**config.mk**
```make
export PLATFORM = ihp-sg13g2
export DESIGN_NAME = ram_store_ctrl
export DESIGN_NICKNAME = d
export VERILOG_FILES = /design/src/rtl/ram_store_ctrl.sv
export SDC_FILE = /design/constraint.sdc
export NUM_CORES = 1
export LEC_CHECK = 0
export ABC_AREA = 1
export BUFFER_PORTS_ARGS = -buffer_cell sg13g2_buf_1
export CAP_MARGIN = 20
export CELL_PAD_IN_SITES_DETAIL_PLACEMENT = 1
export CELL_PAD_IN_SITES_GLOBAL_PLACEMENT = 1
export CORE_ASPECT_RATIO = 1.25
export CORE_MARGIN = 20
export CORE_UTILIZATION = 30
export DETAILED_ROUTE_END_ITERATION = 7
export GPL_TIMING_DRIVEN = 0
export PLACE_DENSITY_LB_ADDON = 0.1
export SLEW_MARGIN = 20
export SYNTH_ARGS = -nofsm -noshare
export SYNTH_HDL_FRONTEND = slang
export SYNTH_SLANG_ARGS = --single-unit
```
**constraint.sdc**
```tcl
create_clock -name clk -period 1 [get_ports clk]
set_input_delay 0.05 -clock clk [delete_from_list [all_inputs] [get_ports clk]]
set_output_delay 0.05 -clock clk [all_outputs]
set_load 0.005 [all_outputs]
```
**src/rtl/ram_store_ctrl.sv**
```systemverilog
// Store-side RAM controller: word writes direct, sub-word writes by read-modify-write.
// Latency: done 1 cycle after handshake for word stores, 3 cycles for byte/halfword RMW.
// Backpressure: req_ready drops for the whole store; requests offered while busy are ignored.
// Build option STORE_BYTE_ENABLE_EN: RAM has byte write enables, so sub-word stores skip RMW.
module ram_store_ctrl #(
   parameter int ADDR_W = 32
) (
   input  logic              clk,
   input  logic              rst_n,
   input  logic              req_valid,
   output logic              req_ready,
   input  logic [ADDR_W-1:0] req_addr,
   input  logic [31:0]       req_data,
   input  logic [1:0]        req_mask,
   output logic [ADDR_W-1:0] ram_addr,
   output logic              ram_rd_en,
   input  logic [31:0]       ram_rd_data,
   output logic              ram_wr_en,
   output logic [31:0]       ram_wr_data,
   output logic [3:0]        ram_be,
   output logic              done,
   output logic              misaligned
);

   typedef enum logic [2:0] {
      S_IDLE,
      S_READ,
      S_MERGE,
      S_WRITE,
      S_ERR
   } state_t;

   state_t            state_q, state_d;
   logic [ADDR_W-1:0] addr_q, addr_d;
   logic [1:0]        mask_q, mask_d;
   logic              req_ready_q, req_ready_d;
   logic              rd_en_q, rd_en_d;
   logic              wr_en_q, wr_en_d;
   logic              done_q, done_d;
   logic              mis_q, mis_d;
   logic [3:0]        be_q, be_d;
   // ram_wr_data_q doubles as the merge register for read-modify-write
   logic [31:0]       wr_data_q, wr_data_d;

   logic req_word;
   logic req_half;
   logic req_bad;

`ifndef STORE_BYTE_ENABLE_EN
   logic [15:0] data_lo_q, data_lo_d;
   logic [31:0] merged;
`else
   logic        unused_be_build;
   assign unused_be_build = ^{ram_rd_data, addr_q[1:0], mask_q};
`endif

   // Size decode and alignment check of the offered request
   always_comb begin
      req_word = req_mask[1];
      req_half = (req_mask == 2'b01);
      req_bad  = (req_word && (req_addr[1:0] != 2'b00)) || (req_half && req_addr[0]);
   end

`ifndef STORE_BYTE_ENABLE_EN
   // Replace one byte or halfword lane of the word just read (little-endian lanes)
   always_comb begin
      merged = ram_rd_data;
      if (mask_q == 2'b01) begin
         if (addr_q[1]) merged[31:16] = data_lo_q;
         else           merged[15:0]  = data_lo_q;
      end else begin
         case (addr_q[1:0])
            2'd0:    merged[7:0]   = data_lo_q[7:0];
            2'd1:    merged[15:8]  = data_lo_q[7:0];
            2'd2:    merged[23:16] = data_lo_q[7:0];
            default: merged[31:24] = data_lo_q[7:0];
         endcase
      end
   end
`endif

   // Next-state and next-output decode; outputs are registered for the state being entered
   always_comb begin
      state_d     = state_q;
      addr_d      = addr_q;
      mask_d      = mask_q;
      wr_data_d   = wr_data_q;
      req_ready_d = 1'b0;
      rd_en_d     = 1'b0;
      wr_en_d     = 1'b0;
      done_d      = 1'b0;
      mis_d       = 1'b0;
      be_d        = 4'b0000;
`ifndef STORE_BYTE_ENABLE_EN
      data_lo_d   = data_lo_q;
`endif
      case (state_q)
         S_IDLE: begin
            req_ready_d = 1'b1;
            if (req_valid) begin
               req_ready_d = 1'b0;
               addr_d      = req_addr;
               mask_d      = req_mask;
`ifndef STORE_BYTE_ENABLE_EN
               data_lo_d   = req_data[15:0];
`endif
               if (req_bad) begin
                  state_d = S_ERR;
                  mis_d   = 1'b1;
               end else if (req_word) begin
                  state_d   = S_WRITE;
                  wr_en_d   = 1'b1;
                  done_d    = 1'b1;
                  be_d      = 4'b1111;
                  wr_data_d = req_data;
               end else begin
`ifdef STORE_BYTE_ENABLE_EN
                  state_d   = S_WRITE;
                  wr_en_d   = 1'b1;
                  done_d    = 1'b1;
                  be_d      = req_half ? (req_addr[1] ? 4'b1100 : 4'b0011)
                                       : (4'b0001 << req_addr[1:0]);
                  wr_data_d = req_half ? {2{req_data[15:0]}} : {4{req_data[7:0]}};
`else
                  state_d   = S_READ;
                  rd_en_d   = 1'b1;
`endif
               end
            end
         end
         S_READ: begin
`ifdef STORE_BYTE_ENABLE_EN
            state_d     = S_IDLE;
            req_ready_d = 1'b1;
`else
            // read data arrives during MERGE
            state_d = S_MERGE;
`endif
         end
         S_MERGE: begin
`ifdef STORE_BYTE_ENABLE_EN
            state_d     = S_IDLE;
            req_ready_d = 1'b1;
`else
            state_d   = S_WRITE;
            wr_en_d   = 1'b1;
            done_d    = 1'b1;
            be_d      = 4'b1111;
            wr_data_d = merged;
`endif
         end
         S_WRITE, S_ERR: begin
            state_d     = S_IDLE;
            req_ready_d = 1'b1;
         end
         default: begin
            state_d     = S_IDLE;
            req_ready_d = 1'b1;
         end
      endcase
   end

   // State, latched request and registered outputs; reset drops any in-flight store
   always_ff @(posedge clk or negedge rst_n) begin
      if (!rst_n) begin
         state_q     <= S_IDLE;
         addr_q      <= '0;
         mask_q      <= 2'b00;
         req_ready_q <= 1'b1;
         rd_en_q     <= 1'b0;
         wr_en_q     <= 1'b0;
         done_q      <= 1'b0;
         mis_q       <= 1'b0;
         be_q        <= 4'b0000;
         wr_data_q   <= 32'h0;
`ifndef STORE_BYTE_ENABLE_EN
         data_lo_q   <= 16'h0;
`endif
      end else begin
         state_q     <= state_d;
         addr_q      <= addr_d;
         mask_q      <= mask_d;
         req_ready_q <= req_ready_d;
         rd_en_q     <= rd_en_d;
         wr_en_q     <= wr_en_d;
         done_q      <= done_d;
         mis_q       <= mis_d;
         be_q        <= be_d;
         wr_data_q   <= wr_data_d;
`ifndef STORE_BYTE_ENABLE_EN
         data_lo_q   <= data_lo_d;
`endif
      end
   end

   assign req_ready   = req_ready_q;
   assign ram_addr    = {addr_q[ADDR_W-1:2], 2'b00};
   assign ram_rd_en   = rd_en_q;
   assign ram_wr_en   = wr_en_q;
   assign ram_wr_data = wr_data_q;
   assign ram_be      = be_q;
   assign done        = done_q;
   assign misaligned  = mis_q;

endmodule

```
After elaboration in Yosys (flattened, before gate mapping)
Index checks and enable logic that the tools add are counted.

Logic and storage cells: 62. Input port bits: 101. Output and inout port bits: 73. Register bits after elaboration: 93.

Muxes and demuxes: 32. Equal/unequal tests: 9. Reductions and logical operators: 11.

Operator list (number): $mux 32 (4); $pmux 32 s2 (1); $mux 16 (2); $mux 8 (4); $mux 4 (3); $mux 1 (11); $pmux 3 s3 (1); $pmux 4 s2 (1); $eq 2x1->1 const B (3); $mux 3 (2); $ne 2x2->1 const B (3); $pmux 1 s2 (2); $reduce_and 4->1 (1); $reduce_bool 2->1 (2); $eq 3x1->1 const B (1); $eq 3x2->1 const B (1); $logic_not 3->1 (1); $reduce_or 3->1 (1); $eq 2x2->1 const B (1); $logic_and 1x1->1 (2); $logic_not 2->1 (1); $mux 2 (1); $reduce_and 2->1 (1); $reduce_or 2->1 (1); $logic_or 1x1->1 (1).

Longest topological paths before layout
Gate-level depths: netlist of run 1.

Depth in word-level cells: 6. Gate-level depth with buffers: 10. Mapped depth without buffers: 10.

Worst setup path after synthesis of run 1
Ideal clock, no wire load.

Path type: reg-to-reg. From: register state_q[1]. To: register wr_data_q[20], in the netlist ram_wr_data[20]. Required time: 0.884 ns. Setup time: 0.116 ns. Arrival time: 0.778 ns. Clock period less this slack: 0.894 ns. Cell stages (with the launch flop): 10. Setup slack: 0.106 ns. Buffers on the path: 2. Path through: dfrbpq_1 nor3_2 inv_1 a21oi_1 a21oi_2 buf_8 inv_8 buf_16 nand2_1 nand2_1.

Cells in the longest elaborated chain, start to end: 3. Elaborated cells between the ends (all ways): 8. Those cells by class: eq/ne: 4; mux: 1; reduce/logical: 3.

Ends and longest elaborated chain: start: declaration (RTL line 33) `state_t state_q, state_d;`; start signal: assignment (RTL line 180) `state_q <= state_d;`; $eq 3x2->1 / $logic_not 3->1 (equally long branches) (RTL line 97) `case (state_q)`; $reduce_bool 2->1 (no source line) / $ne 2x2->1 (equally long branches); $reduce_and 4->1 (no source line); end signal: assignment (RTL line 189) `wr_data_q <= wr_data_d;`; end: declaration (RTL line 43) `logic [31:0] wr_data_q, wr_data_d;`.

Several ways; a longest one is shown, not always the timed one. A chain may end at the register's enable or synchronous reset.

Worst setup path in the final report of run 1
From: input req_addr[0]. To: register wr_data_q[29], in the netlist ram_wr_data[29].

Cells in the longest elaborated chain, start to end: 5. Elaborated cells between the ends (all ways): 6. Those cells by class: eq/ne: 1; reduce/logical: 5.

Ends and longest elaborated chain: start: declaration (RTL line 12) `input logic [ADDR_W-1:0] req_addr,`; $reduce_bool 2->1 (RTL line 61) `req_bad = (req_word && (req_addr[1:0] != 2'b00)) || (req_half && req_addr[0]);`; $logic_and 1x1->1 (RTL line 61); $logic_or 1x1->1 * (RTL line 61); $ne 2x2->1 (no source line) *; $reduce_and 4->1 (no source line) *.

Every way passes the cells marked *; elsewhere a longest branch is shown, timed or not.

==> summary.txt, run 1 <==
Status
  – Status: complete, but fails checks
  – Violated checks: max-fanout violations, negative setup slack

Synth
  – Count of cell types in the netlist: 28
  – Sequential fraction of the synthesis area: 48.3%
  – Number of synthesis warnings: 1
  – Area of the mapped netlist: 9030 sq um
  – Post-synthesis register bit count: 89
  – Mean area per synthesized cell: 15.2 sq um
  – Cells after Synth: 593

Floorplanning
  – Total die area: 45700 sq um
  – Count of inserted tapcells: 0
  – Die Wd: 195 um
  – Initial cell density of the core: 30.9%
  – Standard cell core area: 29200 sq um
  – I/O pin count: 174
  – Std cell rows: 50
  – Die height: 234 um

Timing
  – Setup violations, final: 80
  – Worst hold margin: 0.0171 ns
  – Post-route clock skew: 0.00550 ns
  – Final Hold Fails: 0
  – Setup WS post-layout: -0.105 ns
  – Count of pins over their slew limit: 0
  – Min cycle time layout: 1.10 ns
  – Final worst-path cycle share: 110%
  – Sum of negative setup slack: -5.14 ns
  – Tightest Pin Transition: 0.253 ns
  – Unrepaired setup endpoints after global routing: true
  – Top achievable clock speed: 0.905 GHz
  – Worst-case headroom to the max-slew limit: 89.9%
  – Max-fanout violation count: 1

Critical path
  – Crit path arrival time: 1.29 ns
  – Type of the worst setup path: in2reg
  – Critical path origin: req_addr[0]
  – R2R Path Start: state_q[1]
  – Capture point of the worst reg-to-reg path: ram_wr_data[29]
  – Critical Path Start Type: primary input
  – Path depth of the worst reg2reg path: 9
  – Required arrival time at the worst endpoint: 1.19 ns
  – Type of element capturing the critical path: register
  – R2r setup slk: -0.09 ns
  – CP Max Fanout: 8
  – Critical Path End: ram_wr_data[29]

Clocking
  – Clock latency reported for the late side of the worst-skew pair: 0.30 ns
  – TritonCTS Buffers: 17
  – Clock tree from TritonCTS: built
  – Number of buffers on the longest clock path: 2
  – Num Clock Sinks: 89
  – Number of H-tree branching levels: 4
  – Clock root buffer: sg13g2_buf_8
  – Clk pin slew, worst setup/hold paths: 0.03 ns

Power
  – Switch share: 29.2%
  – Net switching power: 6360 uW
  – Maximum vdd ir drop: 17.7 mV
  – Fraction of power consumed by the clock network: 16.6%
  – Sequential share of power: 35.9%
  – Power density over cell area: 1520 nW/um^2
  – Internal Pwr Total: 15400 uW
  – Share of power burned in combinational logic: 47.5%
  – Leakage power: 0.983 uW

Routing
  – Detailed-route via count: 4955
  – Detailed-router iteration count before antenna repair: 4
  – DRC violation count after routing: 0
  – Metal3 wirelength from detailed routing: 12500 um
  – Routed vias/inst: 5.31
  – Final WL: 28900 um
  – Routed wire length per instance: 31.0 um
  – Violation count after the first detailed-route iteration: 225
  – Metal4 wirelength from detailed routing: 511 um
  – Antenna-violating nets left: 0
  – Wire length on Metal2: 16000 um
  – Uppermost layer routed: Metal4

GRT
  – Global-route wire length before repair: 42400 um
  – Via count of the first global-routing pass: 5573
  – Number of antenna violations at the first check in global routing: 0
  – Pin count of the biggest net entering global routing: 17
  – Residual overflow from global routing: 0
  – Overall Global Routing Usage: 8.52%

Min path
  – Worst hold path cell count: 3
  – Hold Path Class: in2reg

Flow run
  – Max-capacitance violation count: 0

Layout
  – Area growth from synthesis to final layout: 59.0%
  – Post-route cell area: 14400 sq um
  – Fin nets: 1030
  – # diodes: 0
  – Share of layout cells above drive strength 1: 21.9%
  – Final Util: 49.1%

Placed design
  – RePlAce Congestion: 0.569
  – Buffers added on ports: 171
  – Dpl ws: -0.494 ns
  – Detailed-placement wirelength estimate: 22100 um
  – Placed standard-cell area: 10600 sq um
-- per-stage QoR --
| step | power [uW] | cells |
|---|---|---|
| floorplan | 12100 | 594 |
| global placement | 14300 | 765 |
| detailed placement | 14700 | 809 |
| CTS | 20900 | 924 |
| global route | 23000 | 934 |
| finish | 21800 | 934 |
-- what timing repair did --
action                                  in CTS  in global routing
resized for setup                          168                 57
pin swaps                                   30                 18
endpoints found under the setup margin      85                 86
hold endpoints to repair                    64                  0
setup buffers                               31                 13
hold buffers                                62                  0
-- metal layers --
layer   global-route usage, %  vias up
Metal5                      0        -
Metal4                 0.0294        0
Metal3                   13.1       40
Metal2                   22.0     2304
Metal1                      -     2611
-- power groups by stage --
stage               combinational [uW]  sequential [uW]  clock [uW]
finish                           10400             7820        3610
global placement                  6510             7760           0
global route                     11200             7970        3840
floorplan                         4400             7650           0
CTS                               9420             7810        3680
detailed placement                6960             7770           0
-- sequential cells by signal, summed over array words and instances (netlist names) --
| signal | flops |
|---|---|
| req_ready | 1 |
| misaligned | 1 |
| state_q | 3 |
| addr_q | 32 |
| ram_rd_en | 1 |
| ram_wr_data | 32 |
| ram_be | 1 |
| mask_q | 2 |
| data_lo_q | 16 |
-- cell usage in the layout, fill, tap and decap left out --
cell type,synthesis,layout
sg13g2_dlygate4sd3_1,0,62
sg13g2_buf_4,8,12
sg13g2_buf_2,8,7
sg13g2_dfrbpq_1,89,83
sg13g2_nor3_2,1,2
sg13g2_a221oi_1,1,1
sg13g2_dfrbpq_2,0,6
sg13g2_nor2b_1,4,4
sg13g2_a21oi_2,2,13
sg13g2_inv_1,32,35
sg13g2_inv_8,1,1
sg13g2_nand3b_1,3,3
sg13g2_nor2_2,2,16
sg13g2_buf_8,9,18
sg13g2_inv_2,3,6
sg13g2_nor2b_2,1,1
sg13g2_nand2_1,183,135
sg13g2_buf_1,40,252
sg13g2_nor3_1,7,6
sg13g2_mux2_1,31,31
sg13g2_o21ai_1,3,3
sg13g2_inv_16,0,1
sg13g2_nand2b_1,10,10
sg13g2_inv_4,2,2
sg13g2_nand3_1,64,64
sg13g2_nand2b_2,8,8
sg13g2_tielo,1,2
sg13g2_a21oi_1,27,16
sg13g2_buf_16,3,50
sg13g2_nand2_2,14,62
sg13g2_nor2_1,36,22
-- critical path: stages --
cell                  delay [ns]
sg13g2_buf_1                0.05
sg13g2_inv_1                0.03
sg13g2_dlygate4sd3_1        0.39
sg13g2_a21oi_2              0.04
sg13g2_nor2b_2              0.12
sg13g2_nand2_2              0.09
sg13g2_a21oi_2              0.10
sg13g2_buf_8                0.13
sg13g2_inv_16               0.04
sg13g2_buf_16               0.07
sg13g2_buf_16               0.07
sg13g2_nand2_1              0.04
sg13g2_nand2_1              0.04
-- cell families (layout without fill, tap and decap cells) --
family          after synthesis  in the layout  share of synthesized area [%]
compound gates               33             33                           3.50
buf+inv                     106            446                           11.8
mux                          31             31                           6.23
other cells                   1              2                         0.0804
flops                        89             89                           48.3
simple gates                333            333                           30.1
-- how the worst min path moves through the flow --
stage            startpoint         end  slack (ns)
6_report          req_valid  state_q[0]        0.02
2_1_floorplan   req_mask[1]   ram_rd_en        0.11
3_5_place_dp   req_addr[14]  addr_q[14]        0.25
5_1_grt         req_mask[1]   ram_rd_en       0.006
3_3_place_gp   req_addr[29]  addr_q[29]        0.24
4_1_cts           req_valid  state_q[0]      0.0006
-- final cells by class --
type	instances	area, sq um
flip-flops and latches	89	4370
fillers	1953	14900
clock buffers	17	749
repair buffers	318	3880
multi-input cells	397	3890
clock inverters	7	38.1
tie cells	2	14.5
inverters	38	270
plain buffers	66	1150
-- cells in the mapped netlist (all sizes together) --
library cell,number,area [sq um]
tielo,1,7.26
nand3,64,581
dfrbpq,89,4360
buf,68,827
nand2b,18,207
nand3b,3,38.1
a21oi,29,274
a221oi,1,14.5
nor2,38,283
inv,38,236
o21ai,3,27.2
nor3,8,79.8
mux2,31,562
nor2b,5,49.0
nand2,197,1480
No activity file was read; power rests on OpenSTA's default activity.
==> run 2, diff against run 1 <==
--- a/config.mk
+++ b/config.mk
@@ -6,7 +6,7 @@
 export NUM_CORES = 1
 export LEC_CHECK = 0
 export ABC_AREA = 1
-export BUFFER_PORTS_ARGS = -buffer_cell sg13g2_buf_1
+export BUFFER_PORTS_ARGS = -buffer_cell sg13g2_buf_2
 export CAP_MARGIN = 20
 export CELL_PAD_IN_SITES_DETAIL_PLACEMENT = 1
 export CELL_PAD_IN_SITES_GLOBAL_PLACEMENT = 1
==> run 2 against run 1 <==
  * The run still ends with max-fanout violations, negative setup slack unresolved
  * Combinational power increased by 5%
  * Sequential share of layout area is 1.2 points lower
  * Largest cell class unchanged
  * Critical path depth decreased by 3
  * Count of clock-buffer cells in the layout stayed put
  * Routed wire length is 1.7% higher
  * Clock power about the same
  * Non-clock buffer count is 17 higher
  * Setup slack better by 0.0084 ns
  * Power is 2.6% higher
  * Highest routed layer unchanged
  * First-iteration DRC count increased by 0.44%
  * Critical path type is now reg2reg
==> summary.txt, run 2 (synthesis results as in run 1) <==
GRT
  – Overall Global Routing Usage: 8.52% (about the same)
  – Fraction of Metal4 tracks used by global routing: 0% (was 0.0294%)
  – Metal2 Resource Use GR: 22.0% (about the same)
  – Global-route wire length before repair: 42500 um (was 42400 um)
  – Metal3 demand-to-capacity share in global routing: 13.2% (was 13.1%)
  – Pin count of the biggest net entering global routing: 17 (unchanged)
  – Via count of the first global-routing pass: 5518 (was 5573)
  – Number of antenna violations at the first check in global routing: 0 (unchanged)
  – Residual overflow from global routing: 0 (unchanged)
  – Most crowded layer after global routing: Metal2 (unchanged)

Timing
  – Tightest Pin Transition: 0.259 ns (was 0.253 ns)
  – Final Hold Fails: 0 (unchanged)
  – Max-fanout violation count: 1 (unchanged)
  – Top achievable clock speed: 0.912 GHz (was 0.905 GHz)
  – Unrepaired setup endpoints after global routing: true (unchanged)
  – Final worst-path cycle share: 110% (about the same)
  – Setup violations, final: 73 (was 80)
  – Count of pins over their slew limit: 0 (unchanged)
  – Setup WS post-layout: -0.0963 ns (was -0.105 ns)
  – Worst-case headroom to the max-slew limit: 89.7% (was 89.9%)
  – Min cycle time layout: 1.10 ns (about the same)
  – Post-route clock skew: 0.00511 ns (was 0.00550 ns)
  – Worst hold margin: 0.0248 ns (was 0.0171 ns)

Critical path
  – Required arrival time at the worst endpoint: 1.19 ns (about the same)
  – R2r setup slk: -0.1 ns (was -0.09 ns)
  – Type of element capturing the critical path: register (unchanged)
  – Delay contributed by the slowest stage of the critical path: 0.24 ns (was 0.39 ns)
  – CP Max Fanout: 5 (was 8)
  – Critical Path Start Type: register (was primary input)
  – CP max stage cell: sg13g2_dfrbpq_2 (was sg13g2_dlygate4sd3_1)
  – Cell repeated most along the worst path: sg13g2_nand2_1
  – Count of buffer and inverter cells on the critical path: 3 (was 7)
  – Crit path arrival time: 1.28 ns (was 1.29 ns)
  – Sequence of cells on the critical path: buf_16 -> nand2_2 -> buf_8 -> nand2_2 -> buf_1 -> nand2b_1 -> nand3_1 -> nand2_1 -> nand2_1 -> nand2_1 (was buf_1 -> inv_1 -> dlygate4sd3_1 -> a21oi_2 -> nor2b_2 -> nand2_2 -> a21oi_2 -> buf_8 -> inv_16 -> buf_16 -> buf_16 -> nand2_1 -> nand2_1)
  – CP top delay family: simple AND/OR/NAND/NOR gates (was buffers and inverters)
  – Type of the worst setup path: reg2reg (was in2reg)

Floorplanning
  – Count of inserted tapcells: 0 (unchanged)
  – I/O pin count: 174 (unchanged)
  – Die height: 234 um (unchanged)
  – Total die area: 45700 sq um (unchanged)
  – Standard cell core area: 29200 sq um (unchanged)
  – Std cell rows: 50 (unchanged)
  – Initial cell density of the core: 30.9% (unchanged)
  – Die Wd: 195 um (unchanged)

Routing
  – Final WL: 29400 um (was 28900 um)
  – DRC violation count after routing: 0 (unchanged)
  – Routed wire length per instance: 30.9 um (was 31.0 um)
  – Detailed-route via count: 5012 (was 4955)
  – Violation count after the first detailed-route iteration: 226 (was 225)
  – Routed vias/inst: 5.27 (was 5.31)
  – Antenna-violating nets left: 0 (unchanged)
  – Detailed-router iteration count before antenna repair: 4 (unchanged)

Placed design
  – Buffers added on ports: 171 (unchanged)
  – Detailed-placement wirelength estimate: 22100 um (about the same)
  – Dpl ws: -0.488 ns (was -0.494 ns)
  – RePlAce Congestion: 0.570 (was 0.569)

Power
  – Maximum vdd ir drop: 20.8 mV (was 17.7 mV)
  – Power density over cell area: 1500 nW/um^2 (was 1520 nW/um^2)
  – Design Power: 22400 uW (was 21800 uW)
  – Leakage power: 0.961 uW (was 0.983 uW)

Clocking
  – Clock latency reported for the late side of the worst-skew pair: 0.30 ns (about the same)
  – Number of buffers on the longest clock path: 2 (unchanged)
  – Number of H-tree branching levels: 4 (unchanged)
  – Clock root buffer: sg13g2_buf_8 (unchanged)
  – TritonCTS Buffers: 17 (unchanged)
  – Clock tree from TritonCTS: built (unchanged)
  – Clk pin slew, worst setup/hold paths: 0.03 ns (about the same)
  – Num Clock Sinks: 89 (unchanged)

Min path
  – Hold Path Class: in2reg (unchanged)

Status
  – Status: complete, but fails checks (unchanged)
  – Violated checks: max-fanout violations, negative setup slack (unchanged)

Layout
  – Fill cell instance count of the final layout: 1944 (was 1953)
  – Share of layout cells above drive strength 1: 41.3% (was 21.9%)
  – Fin nets: 1047 (was 1030)
  – # diodes: 0 (unchanged)
  – Commonest non-fill, non-tap cell in the layout: sg13g2_buf_2 (was sg13g2_buf_1)
  – Highest-count cells in the layout ignoring fill and taps: 183 x sg13g2_buf_2, 134 x sg13g2_nand2_1, 86 x sg13g2_buf_1 (was 252 x sg13g2_buf_1, 135 x sg13g2_nand2_1, 83 x sg13g2_dfrbpq_1)
  – Area growth from synthesis to final layout: 65.4% (was 59.0%)

Flow run
  – Max-capacitance violation count: 0 (unchanged)
[run 2: cell count changes in the layout (fill, tap and decap cells not counted), moves of 3 or more]
cell | before | now
sg13g2_buf_2 | 7 | 183
sg13g2_dlygate4sd3_1 | 62 | 65
sg13g2_nor2_2 | 16 | 20
sg13g2_buf_8 | 18 | 24
sg13g2_nor2_1 | 22 | 18
sg13g2_nor3_1 | 6 | 3
sg13g2_nor3_2 | 2 | 5
sg13g2_buf_1 | 252 | 86
[run 2: per-layer routing]
| layer | part of all wire, % | routed length (um) | up-vias |
|---|---|---|---|
| Metal1 | - | - | 2644 |
| Metal2 | 57 | 16600 | 2336 |
| Metal3 | 42 | 12500 | 32 |
| Metal4 | 0.93 | 273 | 0 |
| Metal5 | 0 | 0 | - |
[run 2: worst min-delay path: stages]
cell	delay (ns)
sg13g2_buf_2	0.06
sg13g2_nand2_1	0.04
sg13g2_nand2_1	0.06
sg13g2_nand2_1	0.04
sg13g2_nand2_1	0.04
[run 2: cell type report]
cell class              instances  area, sq um  area share [%]
inverters                      38          258            1.73
multi-input cells             397         3920            26.3
plain buffers                  66         1170            7.83
clock inverters                 7         38.1           0.255
repair buffers                335         4410            29.5
flip-flops and latches         89         4370            29.3
tie cells                       2         14.5          0.0972
clock buffers                  17          749            5.02
[run 2: repair_timing]
| action | in CTS | in global routing |
|---|---|---|
| hold endpoints to repair | 68 | 0 |
| resized for setup | 156 | 92 |
| pin swaps | 31 | 34 |
| setup buffers | 39 | 20 |
| hold buffers | 65 | 0 |
| cloned | 0 | 0 |
| setup endpoints to repair | 85 | 92 |
[run 2: final timing paths]
kind / from / end / depth (start not counted)
max: addr_q[0] / ram_wr_data[6] / 10
min: req_data[16] / ram_wr_data[16] / 5
max reg2reg: addr_q[0] / ram_wr_data[6] / 10
min reg2reg: ram_wr_data[23] / ram_wr_data[23] / 2
max in group asynchronous: rst_n / addr_q[31] / 5
min in group asynchronous: rst_n / addr_q[0] / 3
[run 2: power by group]
part	internal [uW]	switching, uW
Clock	2420	1190
Sequential	7200	643
Combinational	6280	4640
[run 2: per-stage QoR]
step	cells	TNS, ns	cell area, sq um	utilization [%]
6_report	951	-3.73	14900	51.1
2_1_floorplan	594	0	9030	-
5_1_grt	951	-7.47	14900	51.1
4_1_cts	934	-2.01	14100	48.4
3_3_place_gp	765	-39.99	10600	36.2
3_5_place_dp	809	-29.69	10900	37.3
==> run 3, diff against run 2 <==
--- a/config.mk
+++ b/config.mk
@@ -6,6 +6,7 @@
 export NUM_CORES = 1
 export LEC_CHECK = 0
 export ABC_AREA = 1
+export ABC_CLOCK_PERIOD_IN_PS = 1000
 export BUFFER_PORTS_ARGS = -buffer_cell sg13g2_buf_2
 export CAP_MARGIN = 20
 export CELL_PAD_IN_SITES_DETAIL_PLACEMENT = 1
@@ -15,7 +16,9 @@
 export CORE_UTILIZATION = 30
 export DETAILED_ROUTE_END_ITERATION = 7
 export GPL_TIMING_DRIVEN = 0
+export MAX_ROUTING_LAYER = Metal4
 export PLACE_DENSITY_LB_ADDON = 0.1
+export SKIP_LAST_GASP = 1
 export SLEW_MARGIN = 20
 export SYNTH_ARGS = -nofsm -noshare
 export SYNTH_HDL_FRONTEND = slang
==> run 3 against run 2 <==
  * Final cell count decreased by 0.42%
  * Final area decreased by 0.81%
  * The flow still finishes with violations (max-fanout violations, negative setup slack)
  * Die area unchanged
  * Largest cell class unchanged
  * Largest power group unchanged
  * Fmax increased by 2.7%
  * Core utilization decreased by 0.42 points
  * Critical endpoint is now ram_wr_data[27]
  * Power decreased by 1.2%
  * Clock power about the same
  * Register-to-register slack improved by 0.03 ns
  * Sequential cell count unchanged
  * First-iteration DRC count decreased by 0.44%
==> summary.txt, run 3 (synthesis results as in run 1) <==
Status
  – Status: complete, but fails checks (unchanged)
  – Violated checks: max-fanout violations, negative setup slack (unchanged)

Min path
  – Hold Path Class: in2reg (unchanged)

Layout
  – Fin nets: 1043 (was 1047)
  – Highest-count cells in the layout ignoring fill and taps: 182 x sg13g2_buf_2, 137 x sg13g2_nand2_1, 87 x sg13g2_buf_1 (was 183 x sg13g2_buf_2, 134 x sg13g2_nand2_1, 86 x sg13g2_buf_1)
  – # diodes: 0 (unchanged)
  – Commonest non-fill, non-tap cell in the layout: sg13g2_buf_2 (unchanged)
  – Fill cell instance count of the final layout: 1944 (unchanged)
  – Area growth from synthesis to final layout: 64.1% (was 65.4%)
  – Share of layout cells above drive strength 1: 40.8% (was 41.3%)
  – Finished Layout Cells: 947 (was 951)
  – Final Util: 50.7% (was 51.1%)

Power
  – Design Power: 22100 uW (was 22400 uW)
  – Leakage power: 0.968 uW (was 0.961 uW)
  – Maximum vdd ir drop: 32.0 mV (was 20.8 mV)
  – Power density over cell area: 1490 nW/um^2 (was 1500 nW/um^2)

Placed design
  – Cell Count Post-Placement: 809 (unchanged)
  – Detailed-placement wirelength estimate: 22100 um (unchanged)
  – Buffers added on ports: 171 (unchanged)
  – RePlAce Congestion: 0.711 (was 0.570)

Floorplanning
  – Standard cell core area: 29200 sq um (unchanged)
  – Count of inserted tapcells: 0 (unchanged)
  – Initial cell density of the core: 30.9% (unchanged)
  – Die height: 234 um (unchanged)
  – Total die area: 45700 sq um (unchanged)
  – Die Wd: 195 um (unchanged)
  – Std cell rows: 50 (unchanged)
  – I/O pin count: 174 (unchanged)

Timing
  – Final worst-path cycle share: 107% (was 110%)
  – Setup violations, final: 73 (unchanged)
  – Min cycle time layout: 1.07 ns (was 1.10 ns)
  – Post-route clock skew: 0.00473 ns (was 0.00511 ns)
  – Count of pins over their slew limit: 0 (unchanged)
  – Worst hold margin: 0.0235 ns (was 0.0248 ns)
  – Unrepaired setup endpoints after global routing: true (unchanged)
  – Tightest Pin Transition: 0.260 ns (was 0.259 ns)
  – Final Hold Fails: 0 (unchanged)
  – Max-fanout violation count: 1 (unchanged)
  – Sum of negative setup slack: -2.81 ns (was -3.73 ns)
  – Worst-case headroom to the max-slew limit: 89.6% (was 89.7%)
  – Top achievable clock speed: 0.937 GHz (was 0.912 GHz)
  – Setup WS post-layout: -0.0677 ns (was -0.0963 ns)

Clocking
  – Clock latency reported for the late side of the worst-skew pair: 0.30 ns (about the same)
  – Number of H-tree branching levels: 4 (unchanged)
  – Clock root buffer: sg13g2_buf_8 (unchanged)
  – Num Clock Sinks: 89 (unchanged)
  – Clock tree from TritonCTS: built (unchanged)
  – TritonCTS Buffers: 17 (unchanged)
  – Clk pin slew, worst setup/hold paths: 0.03 ns (about the same)
  – Number of buffers on the longest clock path: 2 (unchanged)

Critical path
  – Crit path arrival time: 1.25 ns (was 1.28 ns)
  – Sequence of cells on the critical path: nor3_2 -> nand2_2 -> a21oi_2 -> buf_8 -> inv_8 -> buf_16 -> buf_16 -> nand2_1 -> nand2_1 (was buf_16 -> nand2_2 -> buf_8 -> nand2_2 -> buf_1 -> nand2b_1 -> nand3_1 -> nand2_1 -> nand2_1 -> nand2_1)
  – CP Max Fanout: 8 (was 5)
  – Count of buffer and inverter cells on the critical path: 4 (was 3)
  – CP max stage cell: sg13g2_dfrbpq_2 (unchanged)
  – Type of element capturing the critical path: register (unchanged)
  – Delay contributed by the slowest stage of the critical path: 0.20 ns (was 0.24 ns)
  – Critical Path Start Type: register (unchanged)
  – Type of the worst setup path: reg2reg (unchanged)
  – Required arrival time at the worst endpoint: 1.19 ns (about the same)
  – CP top delay family: simple AND/OR/NAND/NOR gates (unchanged)

Routing
  – Violation count after the first detailed-route iteration: 225 (was 226)
  – Detailed-route via count: 5012 (unchanged)
  – Final WL: 29200 um (was 29400 um)
  – Antenna-violating nets left: 0 (unchanged)
  – Detailed-router iteration count before antenna repair: 4 (unchanged)
  – DRC violation count after routing: 0 (unchanged)
  – Routed vias/inst: 5.29 (was 5.27)
  – Routed wire length per instance: 30.8 um (was 30.9 um)

GRT
  – Number of antenna violations at the first check in global routing: 0 (unchanged)
  – Global-route wire length before repair: 42700 um (was 42500 um)
  – Residual overflow from global routing: 0 (unchanged)
  – Pin count of the biggest net entering global routing: 17 (unchanged)
  – Via count of the first global-routing pass: 5547 (was 5518)
  – Overall Global Routing Usage: 11.8% (was 8.52%)

Flow run
  – Max-capacitance violation count: 0 (unchanged)
==> run 3: timing repair <==
item | CTS | global route
cloned | 0 | 0
resized for setup | 155 | 81
setup buffers | 39 | 17
setup endpoints to repair | 85 | 92
hold buffers | 65 | 0
pin swaps | 31 | 33
endpoints found under the hold margin | 68 | 0
==> run 3: report_power, final <==
group	switching [uW]	internal, uW
clock	1190	2420
combinational	4580	6080
sequential	638	7200
==> run 3: per-layer routing <==
| metal | share of wire (%) | routed length (um) | up-vias | global-route usage (%) |
|---|---|---|---|---|
| Metal1 | - | - | 2631 | - |
| Metal2 | 56 | 16300 | 2346 | 22.0 |
| Metal5 | 0 | 0 | - | - |
| Metal3 | 43 | 12500 | 35 | 13.1 |
| Metal4 | 1.1 | 320 | 0 | 0 |
==> run 3: stage by stage <==
step	setup WS, ns	area (sq um)
floorplan	0.106	9030
detailed placement	-0.488	10900
global placement	-0.473	10600
global route	-0.153	14800
finish	-0.0677	14800
CTS	-0.0640	14100
==> run 3: worst paths after layout <==
check                                  end             from  slack, ns  depth (start not counted)
setup reg to reg           ram_wr_data[27]       state_q[2]      -0.07                          9
min in group asynchronous        addr_q[0]            rst_n       0.35                          3
hold reg to reg            ram_wr_data[23]  ram_wr_data[23]       0.28                          2
max in group asynchronous       addr_q[31]            rst_n       0.13                          5
setup / recovery           ram_wr_data[27]       state_q[2]      -0.07                          9
hold / removal             ram_wr_data[16]     req_data[16]       0.02                          5
==> run 3: area by class of cell <==
type                            instances  area (sq um)  area share, %
Buffer                                 66          1150           7.74
Clock inverter                          7          38.1          0.257
Clock buffer                           17           749           5.06
Inverter                               38           258           1.74
Sequential cell                        89          4370           29.5
Timing Repair Buffer                  331          4310           29.1
Multi-Input combinational cell        397          3920           26.5
Tie cell                                2          14.5         0.0980
==> run 3: worst min-delay path: stages <==
cell and delay, ns:
sg13g2_buf_2 0.06, sg13g2_nand2_1 0.04, sg13g2_nand2_1 0.06, sg13g2_nand2_1 0.04, sg13g2_nand2_1 0.04
